--- src/rtl/prog_mem_rw_if.sv ---
// prog_mem_rw_if: load/fetch bus of the writable program memory.
//   master : loader/decoder side (drives requests, clr, lock)
//   slave  : memory side (drives ld_ready, rd_data, rd_valid, busy)
// Signals:
//   clr       soft clear request (re-runs the NOP fill)
//   lock      write-protect level, blocks load handshakes
//   ld_valid / ld_ready / ld_addr / ld_data   load port (valid/ready)
//   rd_en / rd_addr / rd_data / rd_valid      fetch port (1-cycle latency)
//   busy      high while the fill sequence runs
interface prog_mem_rw_if #(
    parameter int unsigned DATA_WIDTH = 6,
    parameter int unsigned ADDR_WIDTH = 5
);
    logic                  clr;
    logic                  lock;
    logic                  ld_valid;
    logic                  ld_ready;
    logic [ADDR_WIDTH-1:0] ld_addr;
    logic [DATA_WIDTH-1:0] ld_data;
    logic                  rd_en;
    logic [ADDR_WIDTH-1:0] rd_addr;
    logic [DATA_WIDTH-1:0] rd_data;
    logic                  rd_valid;
    logic                  busy;

    modport master (
        output clr, lock, ld_valid, ld_addr, ld_data, rd_en, rd_addr,
        input  ld_ready, rd_data, rd_valid, busy
    );

    modport slave (
        input  clr, lock, ld_valid, ld_addr, ld_data, rd_en, rd_addr,
        output ld_ready, rd_data, rd_valid, busy
    );
endinterface

--- src/rtl/prog_mem_rw.sv ---
// prog_mem_rw: writable program memory for the instruction fetch path.
// After reset (or a clr in RUN) every word is filled with NOP_WORD, one
// address per cycle, then the block accepts loads and serves fetches.
// Ports:
//   clk    clock, all state updates on the rising edge
//   rst_n  asynchronous active-low reset
//   bus    prog_mem_rw_if slave modport (load port, fetch port, clr,
//          lock, busy)
module prog_mem_rw #(
    parameter int unsigned           DATA_WIDTH = 6,
    parameter int unsigned           ADDR_WIDTH = 5,
    parameter logic [DATA_WIDTH-1:0] NOP_WORD   = 6'b101000
) (
    input  logic           clk,
    input  logic           rst_n,
    prog_mem_rw_if.slave   bus
);
    localparam int unsigned DEPTH = 2 ** ADDR_WIDTH;

    typedef enum logic {
        INIT,
        RUN
    } state_t;

    state_t                state_q, state_d;
    logic [ADDR_WIDTH-1:0] cnt_q, cnt_d;

    logic [DATA_WIDTH-1:0] mem [DEPTH];

    logic                  ld_ready;
    logic                  we;
    logic [ADDR_WIDTH-1:0] waddr;
    logic [DATA_WIDTH-1:0] wdata;

    logic [DATA_WIDTH-1:0] rd_data_q;
    logic                  rd_valid_q;

    // State register
    always_ff @(posedge clk or negedge rst_n) begin
        if (!rst_n) begin
            state_q <= INIT;
            cnt_q   <= '0;
        end else begin
            state_q <= state_d;
            cnt_q   <= cnt_d;
        end
    end

    // Next state, write-port mux and handshake
    always_comb begin
        state_d  = state_q;
        cnt_d    = cnt_q;
        ld_ready = 1'b0;
        we       = 1'b0;
        waddr    = bus.ld_addr;
        wdata    = bus.ld_data;
        unique case (state_q)
            INIT: begin
                we    = 1'b1;
                waddr = cnt_q;
                wdata = NOP_WORD;
                // counter wraps to 0 naturally on the last fill address
                cnt_d = cnt_q + 1'b1;
                if (cnt_q == '1) begin
                    state_d = RUN;
                end
            end
            RUN: begin
                ld_ready = !bus.lock && !bus.clr;
                we       = bus.ld_valid && ld_ready;
                if (bus.clr) begin
                    state_d = INIT;
                    cnt_d   = '0;
                end
            end
            default: begin
                state_d = INIT;
                cnt_d   = '0;
            end
        endcase
    end

    // Array has no reset; contents are defined by the fill or by loads
    always_ff @(posedge clk) begin
        if (we) begin
            mem[waddr] <= wdata;
        end
    end

    // Fetch port; reading here with <= gives read-first on a same-address
    // load in the same cycle
    always_ff @(posedge clk or negedge rst_n) begin
        if (!rst_n) begin
            rd_data_q  <= NOP_WORD;
            rd_valid_q <= 1'b0;
        end else if (state_q == RUN && bus.rd_en) begin
            rd_data_q  <= mem[bus.rd_addr];
            rd_valid_q <= 1'b1;
        end else begin
            rd_valid_q <= 1'b0;
        end
    end

    assign bus.ld_ready = ld_ready;
    assign bus.rd_data  = rd_data_q;
    assign bus.rd_valid = rd_valid_q;
    assign bus.busy     = (state_q == INIT);
endmodule

--- src/flat_wrapper.sv ---
// flat-port wrapper written by rule: the top's interface ports become plain ports
module prog_mem_rw_flat 
#(
    parameter int unsigned           DATA_WIDTH = 6,
    parameter int unsigned           ADDR_WIDTH = 5,
    parameter logic [DATA_WIDTH-1:0] NOP_WORD   = 6'b101000
)
  (clk, rst_n, bus_clr, bus_lock, bus_ld_valid, bus_ld_addr, bus_ld_data, bus_rd_en, bus_rd_addr, bus_ld_ready, bus_rd_data, bus_rd_valid, bus_busy);
  prog_mem_rw_if #(.DATA_WIDTH(DATA_WIDTH), .ADDR_WIDTH(ADDR_WIDTH)) bus_i ();
  input  logic clk;
  input  logic rst_n;
  input wire logic [$bits(bus_i.clr)-1:0] bus_clr;
  input wire logic [$bits(bus_i.lock)-1:0] bus_lock;
  input wire logic [$bits(bus_i.ld_valid)-1:0] bus_ld_valid;
  input wire logic [$bits(bus_i.ld_addr)-1:0] bus_ld_addr;
  input wire logic [$bits(bus_i.ld_data)-1:0] bus_ld_data;
  input wire logic [$bits(bus_i.rd_en)-1:0] bus_rd_en;
  input wire logic [$bits(bus_i.rd_addr)-1:0] bus_rd_addr;
  output wire logic [$bits(bus_i.ld_ready)-1:0] bus_ld_ready;
  output wire logic [$bits(bus_i.rd_data)-1:0] bus_rd_data;
  output wire logic [$bits(bus_i.rd_valid)-1:0] bus_rd_valid;
  output wire logic [$bits(bus_i.busy)-1:0] bus_busy;
  assign bus_i.clr = bus_clr;
  assign bus_i.lock = bus_lock;
  assign bus_i.ld_valid = bus_ld_valid;
  assign bus_i.ld_addr = bus_ld_addr;
  assign bus_i.ld_data = bus_ld_data;
  assign bus_i.rd_en = bus_rd_en;
  assign bus_i.rd_addr = bus_rd_addr;
  assign bus_ld_ready = bus_i.ld_ready;
  assign bus_rd_data = bus_i.rd_data;
  assign bus_rd_valid = bus_i.rd_valid;
  assign bus_busy = bus_i.busy;
  prog_mem_rw #(.DATA_WIDTH(DATA_WIDTH), .ADDR_WIDTH(ADDR_WIDTH), .NOP_WORD(NOP_WORD)) u_core (.clk(clk), .rst_n(rst_n), .bus(bus_i));
endmodule
--- config.mk ---
export PLATFORM = asap7
export DESIGN_NAME = prog_mem_rw_flat
export DESIGN_NICKNAME = d
export VERILOG_FILES = /design/src/rtl/prog_mem_rw_if.sv /design/src/rtl/prog_mem_rw.sv /design/src/flat_wrapper.sv
export SDC_FILE = /design/constraint.sdc
export NUM_CORES = 1
export LEC_CHECK = 0
export BUFFER_PORTS_ARGS = -buffer_cell BUFx2_ASAP7_75t_R
export CORE_ASPECT_RATIO = 0.6
export CORE_MARGIN = 0.5
export CORE_UTILIZATION = 56
export CORNER = TC
export CTS_CLUSTER_DIAMETER = 30
export DETAILED_ROUTE_END_ITERATION = 6
export PLACE_DENSITY = 0.78
export RECOVER_POWER = 25
export SYNTH_ARGS = -nofsm -noshare
export SYNTH_HDL_FRONTEND = slang
export SYNTH_SLANG_ARGS = --single-unit
--- constraint.sdc ---
# times in ps, capacitances in fF
create_clock -name clk -period 250 [get_ports clk]
set_input_delay 25 -clock clk [delete_from_list [all_inputs] [get_ports clk]]
set_output_delay 25 -clock clk [all_outputs]
set_load 1 [all_outputs]
# After elaboration in Yosys (flattened, before gate mapping)
# Memory sizes are Yosys's and may differ from the RTL's. A register that Yosys moved wholly into a read port is not among the register bits.
# Index checks and enable logic that the tools add are counted.
# Widths: inputs -> output; s select.
[classes]
n_addsub = 1
mul = 0
div = 0
n_lt_le_gt_ge = 0
n_eq_ne = 2
shifts = 0
muxes = 12
bitwise_logic = 1
reduce_logical = 6
[op_table]
columns = ["op", "n"]
rows = [
  ["$mux 5", 2],
  ["$pmux 5 s2", 1],
  ["$mux 1", 6],
  ["$mux 6", 1],
  ["$add 5x1->5 const B", 1],
  ["$eq 5x5->1 const B", 1],
  ["$pmux 1 s2", 2],
  ["$logic_and 1x1->1", 3],
  ["$logic_not 1->1", 3],
  ["$ne 2x2->1 const B", 1],
  ["$not 1->1", 1],
]
[word_totals]
regBits = 7
latchBits = 0
ramBits = 192
mem_bits_ro = 0
input_bits = 22
wordCells = 26
n_memories = 1
[memory_table]
columns = ["name", "depth", "width", "read_ports", "rd_ports_with_merged_regs", "wr", "line", "rtl"]
rows = [
  ["u_core.mem", 32, 6, 1, 1, 1, "prog_mem_rw.sv:28", "logic [DATA_WIDTH-1:0] mem [DEPTH];"],
]

# Longest topological paths before layout
# Gate-level depths: netlist of run 1.
[logic_depth]
depth_word = 6
mapped_depth = 10
ltp_nobuf = 6

# Worst setup path after synthesis of run 1
# Ideal clock, no wire load.
[synth_timing]
path_type = "register -> register"
from = "reg u_core.state_q"
to = "mem u_core.mem[15][3]"
arrival_time_ps = 281.4
required_time_ps = 232.0
slack_ps = -49.4
path_stages_with_launch = 9
path_buffers = 3
path_cell_list = "DFFASRHQNx1 -> BUFx6f -> BUFx3 -> OR3x1 -> AOI211x1 -> NAND2x1 -> BUFx6f -> NAND2x1 -> OA21x2"
[synth_between]
elab_chain_len = 4
word_cells_on_any_way = 6
[synth_lines]
columns = ["item", "line", "rtl"]
rows = [
  ["start, declared", "prog_mem_rw.sv:25", "state_t state_q, state_d;"],
  ["start signal, assigned", "prog_mem_rw.sv:44", "state_q <= state_d;"],
  ["$not 1->1", "prog_mem_rw.sv:57", "unique case (state_q)"],
  ["$pmux 1 s2", "prog_mem_rw.sv:57", ""],
  ["$mux 1", "prog_mem_rw.sv:85", "if (we) begin"],
  ["$mux 1 (implied by the code)", "prog_mem_rw.sv:86", "mem[waddr] <= wdata;"],
  ["end, declared", "prog_mem_rw.sv:28", ""],
]
# Parallel ways exist; a longest one is shown, timed or not.

# Worst setup path in the final report of run 1
[layout_timing]
from = "reg u_core.state_q"
to = "mem u_core.mem[8][2]"
# The elaborated chain is that of the path after synthesis.

==> qor.yml, run 1 <==
run_status: "finished, violations left"
violations: "negative setup slack"
finalWorstSetupSlack_ps: -58.89
viasPerCell: 7.930
clk_latency_ps: 100
finalNonFillerCells: 1402
max-cap-violations: 0
cp_max_fo: 12
num_rows: 46
regArea_um2: 60.92
syn_to_final_growth_pct: 16.76
final_common_cell: "DFFHQNx1"
slew_headroom_pct: 74.54
vias: 11120
start_kind: "flop"
whs_ps: 5.033
die_w_um: 21.78
ff2ff_path_depth: 9
finalCritPeriodShare_pct: 123.6
first_global_vias: 9216
numPlacedInstances: 1304
yosysWarnings: 1
syn_avg_cell_area_um2: 0.1257
grt_overflow: 0
worstSetupEndpointType: "flop"
place_ws_ps: -43.86
grt_max_degree: 22
port_buffers: 30
synthAdderAreaFrac_pct: 0
worstPathCellList: "BUFx3 -> BUFx6f -> NOR2x2 -> AO32x1 -> AND3x2 -> BUFx6f -> AND2x4 -> NOR2x1 -> AO21x1"
grt_pass1_wl_um: 5157
synthArstFlopShare_pct: 6.341
fin_skew_ps: 9.181
cts_tree: "done"
critPathRequiredTime_ps: 339
cts_buffers: 23
worst_path_dominant_cell_family: "simple AND/OR/NAND/NOR gates"
dieArea_um2: 293.4
fin_nets: 1317
grt.total_usage_pct: 14.17
critPathBufInv: 3
synth_compound_area_share_pct: 24.01
ant_nets: 0
drive_above_1_share_pct: 36.64
rsz0062_at_grt: "yes"
final_cell_mix: "192 x DFFHQNx1, 174 x NAND2x1, 140 x AO21x1"
cpPeakStageDelay_ps: 68
pin_count: 31
peakVddDrop_v: 0.01102
nFillCells: 1201
period_needed_ps: 308.9
routedWlPerCell_um: 2.520
rr_endpoint: "u_core.mem[8][2]$_DFFE_PP_"
synthesis.area_um2: 145.1
arrival_ps: 398
r2r-start: "u_core.state_q$_DFF_PN0_"
synth_seq_cells: 205
p_leak_nw: 160.4
synth_top_flop_cell: "DFFHQNx1"
yosysTopAreaCell: "DFFHQNx1"
finalSetupViolCount: 195
final_util_pct: 65.79
hold_path_class: "input pin to flop"
cpMostUsedCell: "BUFx6f"
clock_sinks: 205
htreeDepth: 1
initial_utilization_pct: 56.35
hold_end: "u_core.mem[23][1]$_DFFE_PP_"
cts_root_buf: "BUFx4"
holdPathStages: 4
finalHoldViolCount: 0
powerDensity_nw_per_um2: 28960
wirelength_um: 3533
drt_iter0_drc: 392
report.final.slew_viol_count: 0
diodes: 0
post-dp-hpwl_um: 2357
yosysTopAreaCellShare_pct: 38.58
synth-simple-area-share_pct: 24.73
max_clock_freq_mhz: 3237
crit_slowest_cell: "DFFASRHQNx1"
gp_congestion: 0.6162
setup_tns_ps: -8775
path_class: "flop to flop"
fp.dieH_um: 13.47
dr.pass1.iters: 4
synth.area.top_cells: "DFFHQNx1 39%, NAND2x1 12%, AO21x1 8.4%, OA21x2 6.5%, NOR2x1 6.1%"
drc_errors: 0
postSynthCellCount: 1155
max_slew.worst_pin.slew_ps: 81.46
yosysSeqAreaShare_pct: 41.97
clock_tree.buffer_depth: 3
ys_types: 37
min_from: "bus_ld_data[1]"
synth_comb_area_leader: "simple AND/OR/NAND/NOR gates"
clkTransAtPathRegs_ps: 17
synthXorXnorAreaFrac_pct: 0.2210
multiInputGateArea_um2: 76.05
core_um2: 257.5
reg2reg_slack_ps: -59
-- registers in the layout (all words and copies together), names as in the netlist --
register,count
u_core.mem,192
u_core.state_q,1
u_core.cnt_q,5
u_core.bus.rd_valid,1
u_core.bus.rd_data,6
-- Yosys cell counts, types with 2 or more instances --
cell         count
NOR2x1         101
AO21x1         140
INVx1          116
OA211x2         72
INVx2            2
AND2x2          36
OR5x1            7
DFFHQNx1       192
DFFASRHQNx1     13
BUFx6f           8
AOI21x1          6
AO22x1           4
BUFx3           35
OA21x2          93
XNOR2x2          2
OAI21x1          4
OR3x1            8
AND3x1          29
BUFx2           39
NAND2x1        194
AND5x1           4
BUFx4f           5
AO32x1           7
AO33x2           6
OR4x1           17
AND2x4           3
OA31x2           2
-- cell type report --
cell class | instances | area share, %
multi-input cells | 758 | 44.88
flip-flops and latches | 205 | 35.95
repair buffers | 176 | 10.95
clock buffers | 40 | 3.209
inverters | 118 | 3.089
well taps | 92 | 1.583
tie cells | 13 | 0.3356
-- stage by stage --
step           power, mW  area (um2)
2_1_floorplan      3.651       149.9
3_3_place_gp       3.879       155.9
3_5_place_dp       3.901       155.9
4_1_cts            4.750       166.3
5_1_grt            5.033       169.4
6_report           4.908       169.4
-- cells by family (layout without fill, tap and decap cells) --
family | count (synthesis) | count (layout)
other | 1 | 13
buffers and inverters | 206 | 334
xor gates and xnor gates | 2 | 2
and+or+nand+nor | 401 | 416
AOI/OAI and AO/OA | 340 | 340
DFF | 205 | 205
-- power by group --
| part | leakage [nW] | internal, mW | switching, mW |
|---|---|---|---|
| registers | 45.3 | 1.75 | 0.285 |
| logic | 108 | 1.13 | 1.01 |
| clock network | 6.94 | 0.390 | 0.344 |
-- how the worst max path moves through the flow --
| stage | cells past startpoint | startpoint | endpoint | slack, ps |
|---|---|---|---|---|
| after floorplan | 8 | u_core.state_q$_DFF_PN0_ | u_core.mem[15][5]$_DFFE_PP_ | -42 |
| after global placement | 7 | u_core.state_q$_DFF_PN0_ | u_core.mem[3][3]$_DFFE_PP_ | -41 |
| after detailed placement | 7 | u_core.state_q$_DFF_PN0_ | u_core.mem[3][3]$_DFFE_PP_ | -44 |
| after CTS | 9 | u_core.state_q$_DFF_PN0_ | u_core.mem[8][2]$_DFFE_PP_ | -47 |
| after global routing | 9 | u_core.state_q$_DFF_PN0_ | u_core.mem[8][2]$_DFFE_PP_ | -63 |
| final | 9 | u_core.state_q$_DFF_PN0_ | u_core.mem[8][2]$_DFFE_PP_ | -59 |
-- per-layer routing --
layer  track usage, %  vias up  wire (um)
M7                  0        -          0
M6                  0        0          0
M5              1.825        2         71
M4              4.957       82        708
M3              22.93      996       1403
M2              40.02     5921       1349
M1                  -     4117          -
-- worst register-to-register path: cells and delay by family, from the launching register on --
kind	cells	stage delay (ps)
and+or+nand+nor	4	102
buffers and inverters	3	78
DFF	1	68
AOI/OAI and AO/OA	2	52
-- what timing repair did --
item / in CTS / in global routing
endpoints found under the setup margin: 195 / 197
setup buffers: 9 / 13
endpoints found under the hold margin: 39 / 4
hold buffers: 16 / 2
pin swaps: 22 / 24
resized for setup: 44 / 20
gates cloned: 13 / 5
No activity file was read; power rests on OpenSTA's default activity.
==> inputs of run 2 (changes only) <==
--- a/config.mk
+++ b/config.mk
@@ -8,12 +8,13 @@
 export BUFFER_PORTS_ARGS = -buffer_cell BUFx2_ASAP7_75t_R
 export CORE_ASPECT_RATIO = 0.6
 export CORE_MARGIN = 0.5
-export CORE_UTILIZATION = 56
+export CORE_UTILIZATION = 60
 export CORNER = TC
 export CTS_CLUSTER_DIAMETER = 30
 export DETAILED_ROUTE_END_ITERATION = 6
-export PLACE_DENSITY = 0.78
+export PLACE_DENSITY = 0.79
 export RECOVER_POWER = 25
+export SKIP_LAST_GASP = 1
 export SYNTH_ARGS = -nofsm -noshare
 export SYNTH_HDL_FRONTEND = slang
 export SYNTH_SLANG_ARGS = --single-unit
==> constraint.sdc (replaced) <==
# times in ps, capacitances in fF
create_clock -name clk -period 380 [get_ports clk]
set_input_delay 38 -clock clk [delete_from_list [all_inputs] [get_ports clk]]
set_output_delay 38 -clock clk [all_outputs]
set_load 1 [all_outputs]
==> qor.yml, run 2 (synthesis results as in run 1) <==
cpPeakStageDelay_ps: 67  # about the same
max_slew.worst_pin.slew_ps: 153.4  # +71.96 ps
finalWorstSetupSlack_ps: 28.82  # +87.71 ps
core_um2: 238.0  # -7.6%
fp.dieH_um: 13.05  # -3.1%
slew_headroom_pct: 52.06  # -22 points
cp_max_fo: 26  # +14
clkTransAtPathRegs_ps: 18  # about the same
powerDensity_nw_per_um2: 19140  # -34%
drc_errors: 0  # unchanged
viasPerCell: 7.957  # +0.34%
fin_nets: 1183  # -10%
finalSetupViolCount: 0  # -100%
pin_count: 31  # unchanged
wirelength_um: 3057  # -13%
hold_path_class: "input pin to async pin"
run_status: "completed"
post-dp-hpwl_um: 2077  # -12%
final_cell_mix: "195 x NAND2x1, 192 x DFFHQNx1, 140 x AO21x1"
dieArea_um2: 275.0  # -6.3%
grt_overflow: 0  # unchanged
clock_tree.buffer_depth: 3  # unchanged
largest_reg_flops: 192  # unchanged
port_buffers: 30  # unchanged
max_flop_register: "u_core.mem"
ant_nets: 0  # unchanged
drt_iter0_drc: 383  # -2.3%
dr.pass1.iters: 4  # unchanged
finalHoldViolCount: 0  # unchanged
peakVddDrop_v: 0.005893  # -47%
p_leak_nw: 127.5  # -21%
htreeDepth: 1  # unchanged
syn_to_final_growth_pct: 3.848
max-cap-violations: 0  # unchanged
setup_tns_ps: 0  # +8775 ps
worstSetupEndpointType: "flop"
place_ws_ps: 48.71  # +92.57 ps
max_clock_freq_mhz: 2848  # -12%
worstPathCellList: "BUFx6f -> NOR2x1 -> AO32x1 -> OA21x2 -> BUFx2 -> NAND2x1 -> OA21x2"
initial_utilization_pct: 60.98  # +4.6 points
diodes: 0  # unchanged
grt.total_usage_pct: 13.66  # -0.51 points
num_rows: 44  # -4.3%
path_class: "flop to flop"
start_kind: "flop"
vias: 10070  # -9.5%
wl_m2_um: 1259  # -6.7%
final_common_cell: "NAND2x1"
period_needed_ps: 351.2  # +42.29 ps
ff2ff_path_depth: 7  # -2
worst_path_dominant_cell_family: "compound AO/OA/AOI/OAI gates"
routedWlPerCell_um: 2.417  # -4.1%
cts_root_buf: "BUFx4"
wl_m3_um: 1245  # -11%
finalCritPeriodShare_pct: 92.42  # -31 points
first_global_vias: 8565  # -7.1%
rr_endpoint: "u_core.mem[13][5]$_DFFE_PP_"
reg2reg_slack_ps: 29  # +88 ps
arrival_ps: 434  # +36 ps
critPathRequiredTime_ps: 463  # +124 ps
die_w_um: 21.08  # -3.2%
gp_congestion: 0.5899  # -4.3%
cts_buffers: 23  # unchanged
rsz0062_at_grt: "no"
clock_sinks: 205  # unchanged
highest_layer: "M5"
cpMostUsedCell: "OA21x2"
cts_tree: "done"
critPathBufInv: 2  # -1
worst-path-stages: 7  # -2
grt_pass1_wl_um: 4627  # -10%
report.final.slew_viol_count: 0  # unchanged
r2r-start: "u_core.state_q$_DFF_PN0_"
clk_latency_ps: 99  # about the same
crit_slowest_cell: "DFFASRHQNx1"
m4_length_um: 496  # -30%
drive_above_1_share_pct: 26.93  # -9.7 points
postCtsSetupBuffers: 0  # -9
grt_max_degree: 53  # +140%
fin_skew_ps: 6.956  # -2.225 ps
## run 2: area by class of cell
class | count | area [um2]
sequential | 205 | 60.92
clock buffer | 39 | 5.540
multi-input combinational | 743 | 71.00
tie | 13 | 0.5686
tap | 88 | 2.566
timing repair buffer | 57 | 4.739
fill | 1237 | 87.29
inverter | 118 | 5.190
clock inverter | 2 | 0.1895
## run 2: how the worst max path moves through the flow
stage / from / endpoint / slack [ps]
global placement: u_core.state_q$_DFF_PN0_ / u_core.mem[30][1]$_DFFE_PP_ / 55
floorplan: u_core.state_q$_DFF_PN0_ / u_core.mem[15][3]$_DFFE_PP_ / 81
CTS: u_core.state_q$_DFF_PN0_ / u_core.mem[30][3]$_DFFE_PP_ / 50
finish: u_core.state_q$_DFF_PN0_ / u_core.mem[13][5]$_DFFE_PP_ / 29
global route: u_core.state_q$_DFF_PN0_ / u_core.mem[13][3]$_DFFE_PP_ / 19
detailed placement: u_core.state_q$_DFF_PN0_ / u_core.mem[30][3]$_DFFE_PP_ / 49
## run 2: worst reg2reg max path, stage delays in order (launching register included)
cell and delay (ps):
DFFASRHQNx1 67, BUFx6f 35, NOR2x1 24, AO32x1 36, OA21x2 43, BUFx2 54, NAND2x1 42, OA21x2 35
## run 2: stage by stage
step	area [um2]	hold WS, ps	utilization (%)	instances	total power, mW
2_1_floorplan	145.7	11.33	-	1167	2.301
3_3_place_gp	144.4	46.36	60.68	1214	2.386
3_5_place_dp	144.4	46.60	60.68	1214	2.401
4_1_cts	150.8	2.050	63.36	1264	2.882
5_1_grt	150.7	2.059	63.32	1265	2.969
6_report	150.7	5.611	63.32	1265	2.885
## run 2: what timing repair did
item	4_1_cts	5_1_grt
endpoints found under the setup margin	0	0
gates resized for setup	0	0
hold endpoints to repair	26	4
hold buffers	9	1
## run 2: report_power, final
group          switching [mW]  internal [mW]
Clock                   0.233          0.266
Combinational           0.527          0.521
Sequential              0.190           1.15
Total                   0.949           1.94
## run 2: per-layer routing
layer  track usage [%]  vias to the layer above
M1                   -                     3834
M6                   0                        0
M5               1.703                        0
M4               4.206                       71
M3               22.96                      764
M2               38.23                     5397
M7                   0                        -
==> inputs of run 3 (changes only) <==
--- a/config.mk
+++ b/config.mk
@@ -14,6 +14,7 @@
 export DETAILED_ROUTE_END_ITERATION = 6
 export PLACE_DENSITY = 0.79
 export RECOVER_POWER = 25
+export SETUP_SLACK_MARGIN = 50.0
 export SKIP_LAST_GASP = 1
 export SYNTH_ARGS = -nofsm -noshare
 export SYNTH_HDL_FRONTEND = slang
==> qor.yml, run 3 (synthesis results as in run 1) <==
whs_ps: 4.498  # -1.114 ps
arrival_ps: 431  # -3 ps
final_cell_mix: "193 x NAND2x1, 192 x DFFHQNx1, 140 x AO21x1"
post-dp-hpwl_um: 2077  # unchanged
hold_path_class: "input pin to async pin"
wirelength_um: 3116  # +1.9%
worstPathCellList: "INVx2 -> AND4x1 -> OA22x2 -> NAND2x1 -> NAND2x1 -> OA21x2"
place_area_um2: 144.4  # unchanged
viasPerCell: 8.021  # +0.80%
place_ws_ps: 48.71  # unchanged
start_kind: "flop"
setup_tns_ps: 0  # unchanged
dieArea_um2: 275.0  # unchanged
grt.total_usage_pct: 13.66  # unchanged
htreeDepth: 1  # unchanged
regArea_um2: 60.92  # unchanged
postLayoutCellArea_um2: 151.6  # +0.60%
num_rows: 44  # unchanged
syn_to_final_growth_pct: 4.471
multiInputGateArea_um2: 71.53  # +0.74%
numPlacedInstances: 1214  # unchanged
finalWorstSetupSlack_ps: 30.61  # +1.797 ps
grt_overflow: 0  # unchanged
finalPower_mw: 2.917  # +1.1%
reg2reg_slack_ps: 31  # +2 ps
critPathRequiredTime_ps: 461  # about the same
drc_errors: 0  # unchanged
powerDensity_nw_per_um2: 19240  # +0.49%
routedWlPerCell_um: 2.454  # +1.5%
clock_sinks: 205  # unchanged
max_flop_register: "u_core.mem"
cts_tree: "done"
max_slew.worst_pin.slew_ps: 154.4  # +0.9457 ps
crit_slowest_cell: "DFFASRHQNx1"
worstSetupEndpointType: "flop"
grt_max_degree: 53  # unchanged
final_util_pct: 63.70  # +0.38 points
p_leak_nw: 128.9  # +1.1%
fp.dieH_um: 13.05  # unchanged
peakVddDrop_v: 0.005713  # -3.1%
rsz0062_at_grt: "yes"
nFillCells: 1232  # -0.40%
ant_nets: 0  # unchanged
gp_congestion: 0.5899  # unchanged
drt_iter0_drc: 347  # -9.4%
largest_reg_flops: 192  # unchanged
finalCritPeriodShare_pct: 91.94  # -0.47 points
finalSetupViolCount: 0  # unchanged
path_class: "flop to flop"
cp_max_fo: 15  # -42%
fin_skew_ps: 8.007  # +1.051 ps
initial_utilization_pct: 60.98  # unchanged
finalNonFillerCells: 1270  # +0.40%
period_needed_ps: 349.4  # -1.797 ps
port_buffers: 30  # unchanged
fin_nets: 1188  # +0.42%
core_um2: 238.0  # unchanged
clkTransAtPathRegs_ps: 19  # about the same
drive_above_1_share_pct: 27.41  # +0.48 points
clk_latency_ps: 99  # about the same
max-cap-violations: 0  # unchanged
run_status: "completed"
pin_count: 31  # unchanged
final_common_cell: "NAND2x1"
report.final.slew_viol_count: 0  # unchanged
cpMostUsedCell: "NAND2x1"
diodes: 0  # unchanged
vias: 10190  # +1.2%
first_global_vias: 8565  # unchanged
finalHoldViolCount: 0  # unchanged
cts_root_buf: "BUFx4"
cpPeakStageDelay_ps: 69  # +3 ps
dr.pass1.iters: 4  # unchanged
max_clock_freq_mhz: 2862  # +0.51%
die_w_um: 21.08  # unchanged
slew_headroom_pct: 51.76  # -0.30 points
grt_pass1_wl_um: 4627  # unchanged
cts_buffers: 23  # unchanged
clock_tree.buffer_depth: 3  # unchanged
[run 3: cell count changes in the layout (fill, tap and decap cells not counted), sizes merged]
cell	previous run	this run
BUF	96	100
OA211	72	73
[run 3: layer usage]
| metal | up-vias | GRT usage [%] | routed length [um] |
|---|---|---|---|
| M7 | - | 0 | 0 |
| M6 | 0 | 0 | 0 |
| M5 | 0 | 1.703 | 53 |
| M4 | 71 | 4.206 | 482 |
| M3 | 799 | 22.96 | 1284 |
| M2 | 5470 | 38.23 | 1296 |
| M1 | 3847 | - | - |
[run 3: critical path, delay by kind of cell (launching register included)]
family / cells / cell delay (ps)
and+or+nand+nor: 3 / 137
buffers and inverters: 1 / 38
DFF: 1 / 69
AOI/OAI and AO/OA: 2 / 79
[run 3: cell type report]
class                           instances  share of cell area (%)
Multi-Input combinational cell        744                   47.18
Sequential cell                       205                   40.18
Clock buffer                           39                   3.654
Inverter                              118                   3.423
Timing Repair Buffer                   61                   3.375
Tap cell                               88                   1.692
Tie cell                               13                  0.3750
Clock inverter                          2                  0.1250
[run 3: timing repair]
item                       CTS  global route
setup buffers                0             4
hold endpoints to repair    26             4
hold buffers                 9             1
setup endpoints to repair    0            80
resized for setup            0             6
[run 3: worst paths after layout]
| kind | from | endpoint | cells after the start |
|---|---|---|---|
| max | u_core.state_q$_DFF_PN0_ | u_core.mem[11][1]$_DFFE_PP_ | 6 |
| min | rst_n | u_core.cnt_q[3]$_DFFE_PN0P_ | 5 |
| max reg2reg | u_core.state_q$_DFF_PN0_ | u_core.mem[11][1]$_DFFE_PP_ | 6 |
| min reg2reg | u_core.mem[9][5]$_DFFE_PP_ | u_core.mem[9][5]$_DFFE_PP_ | 1 |
| max in group asynchronous | rst_n | u_core.bus.rd_data[5]$_DFFE_PN1P_ | 5 |
| min in group clk | bus_clr | u_core.cnt_q[4]$_DFFE_PN0P_ | 5 |
[run 3: report_power, final]
group	switching, mW	total (mW)	internal (mW)
Sequential	0.190	1.34	1.15
Combinational	0.544	1.08	0.536
Clock	0.233	0.498	0.266
Total	0.966	2.92	1.95
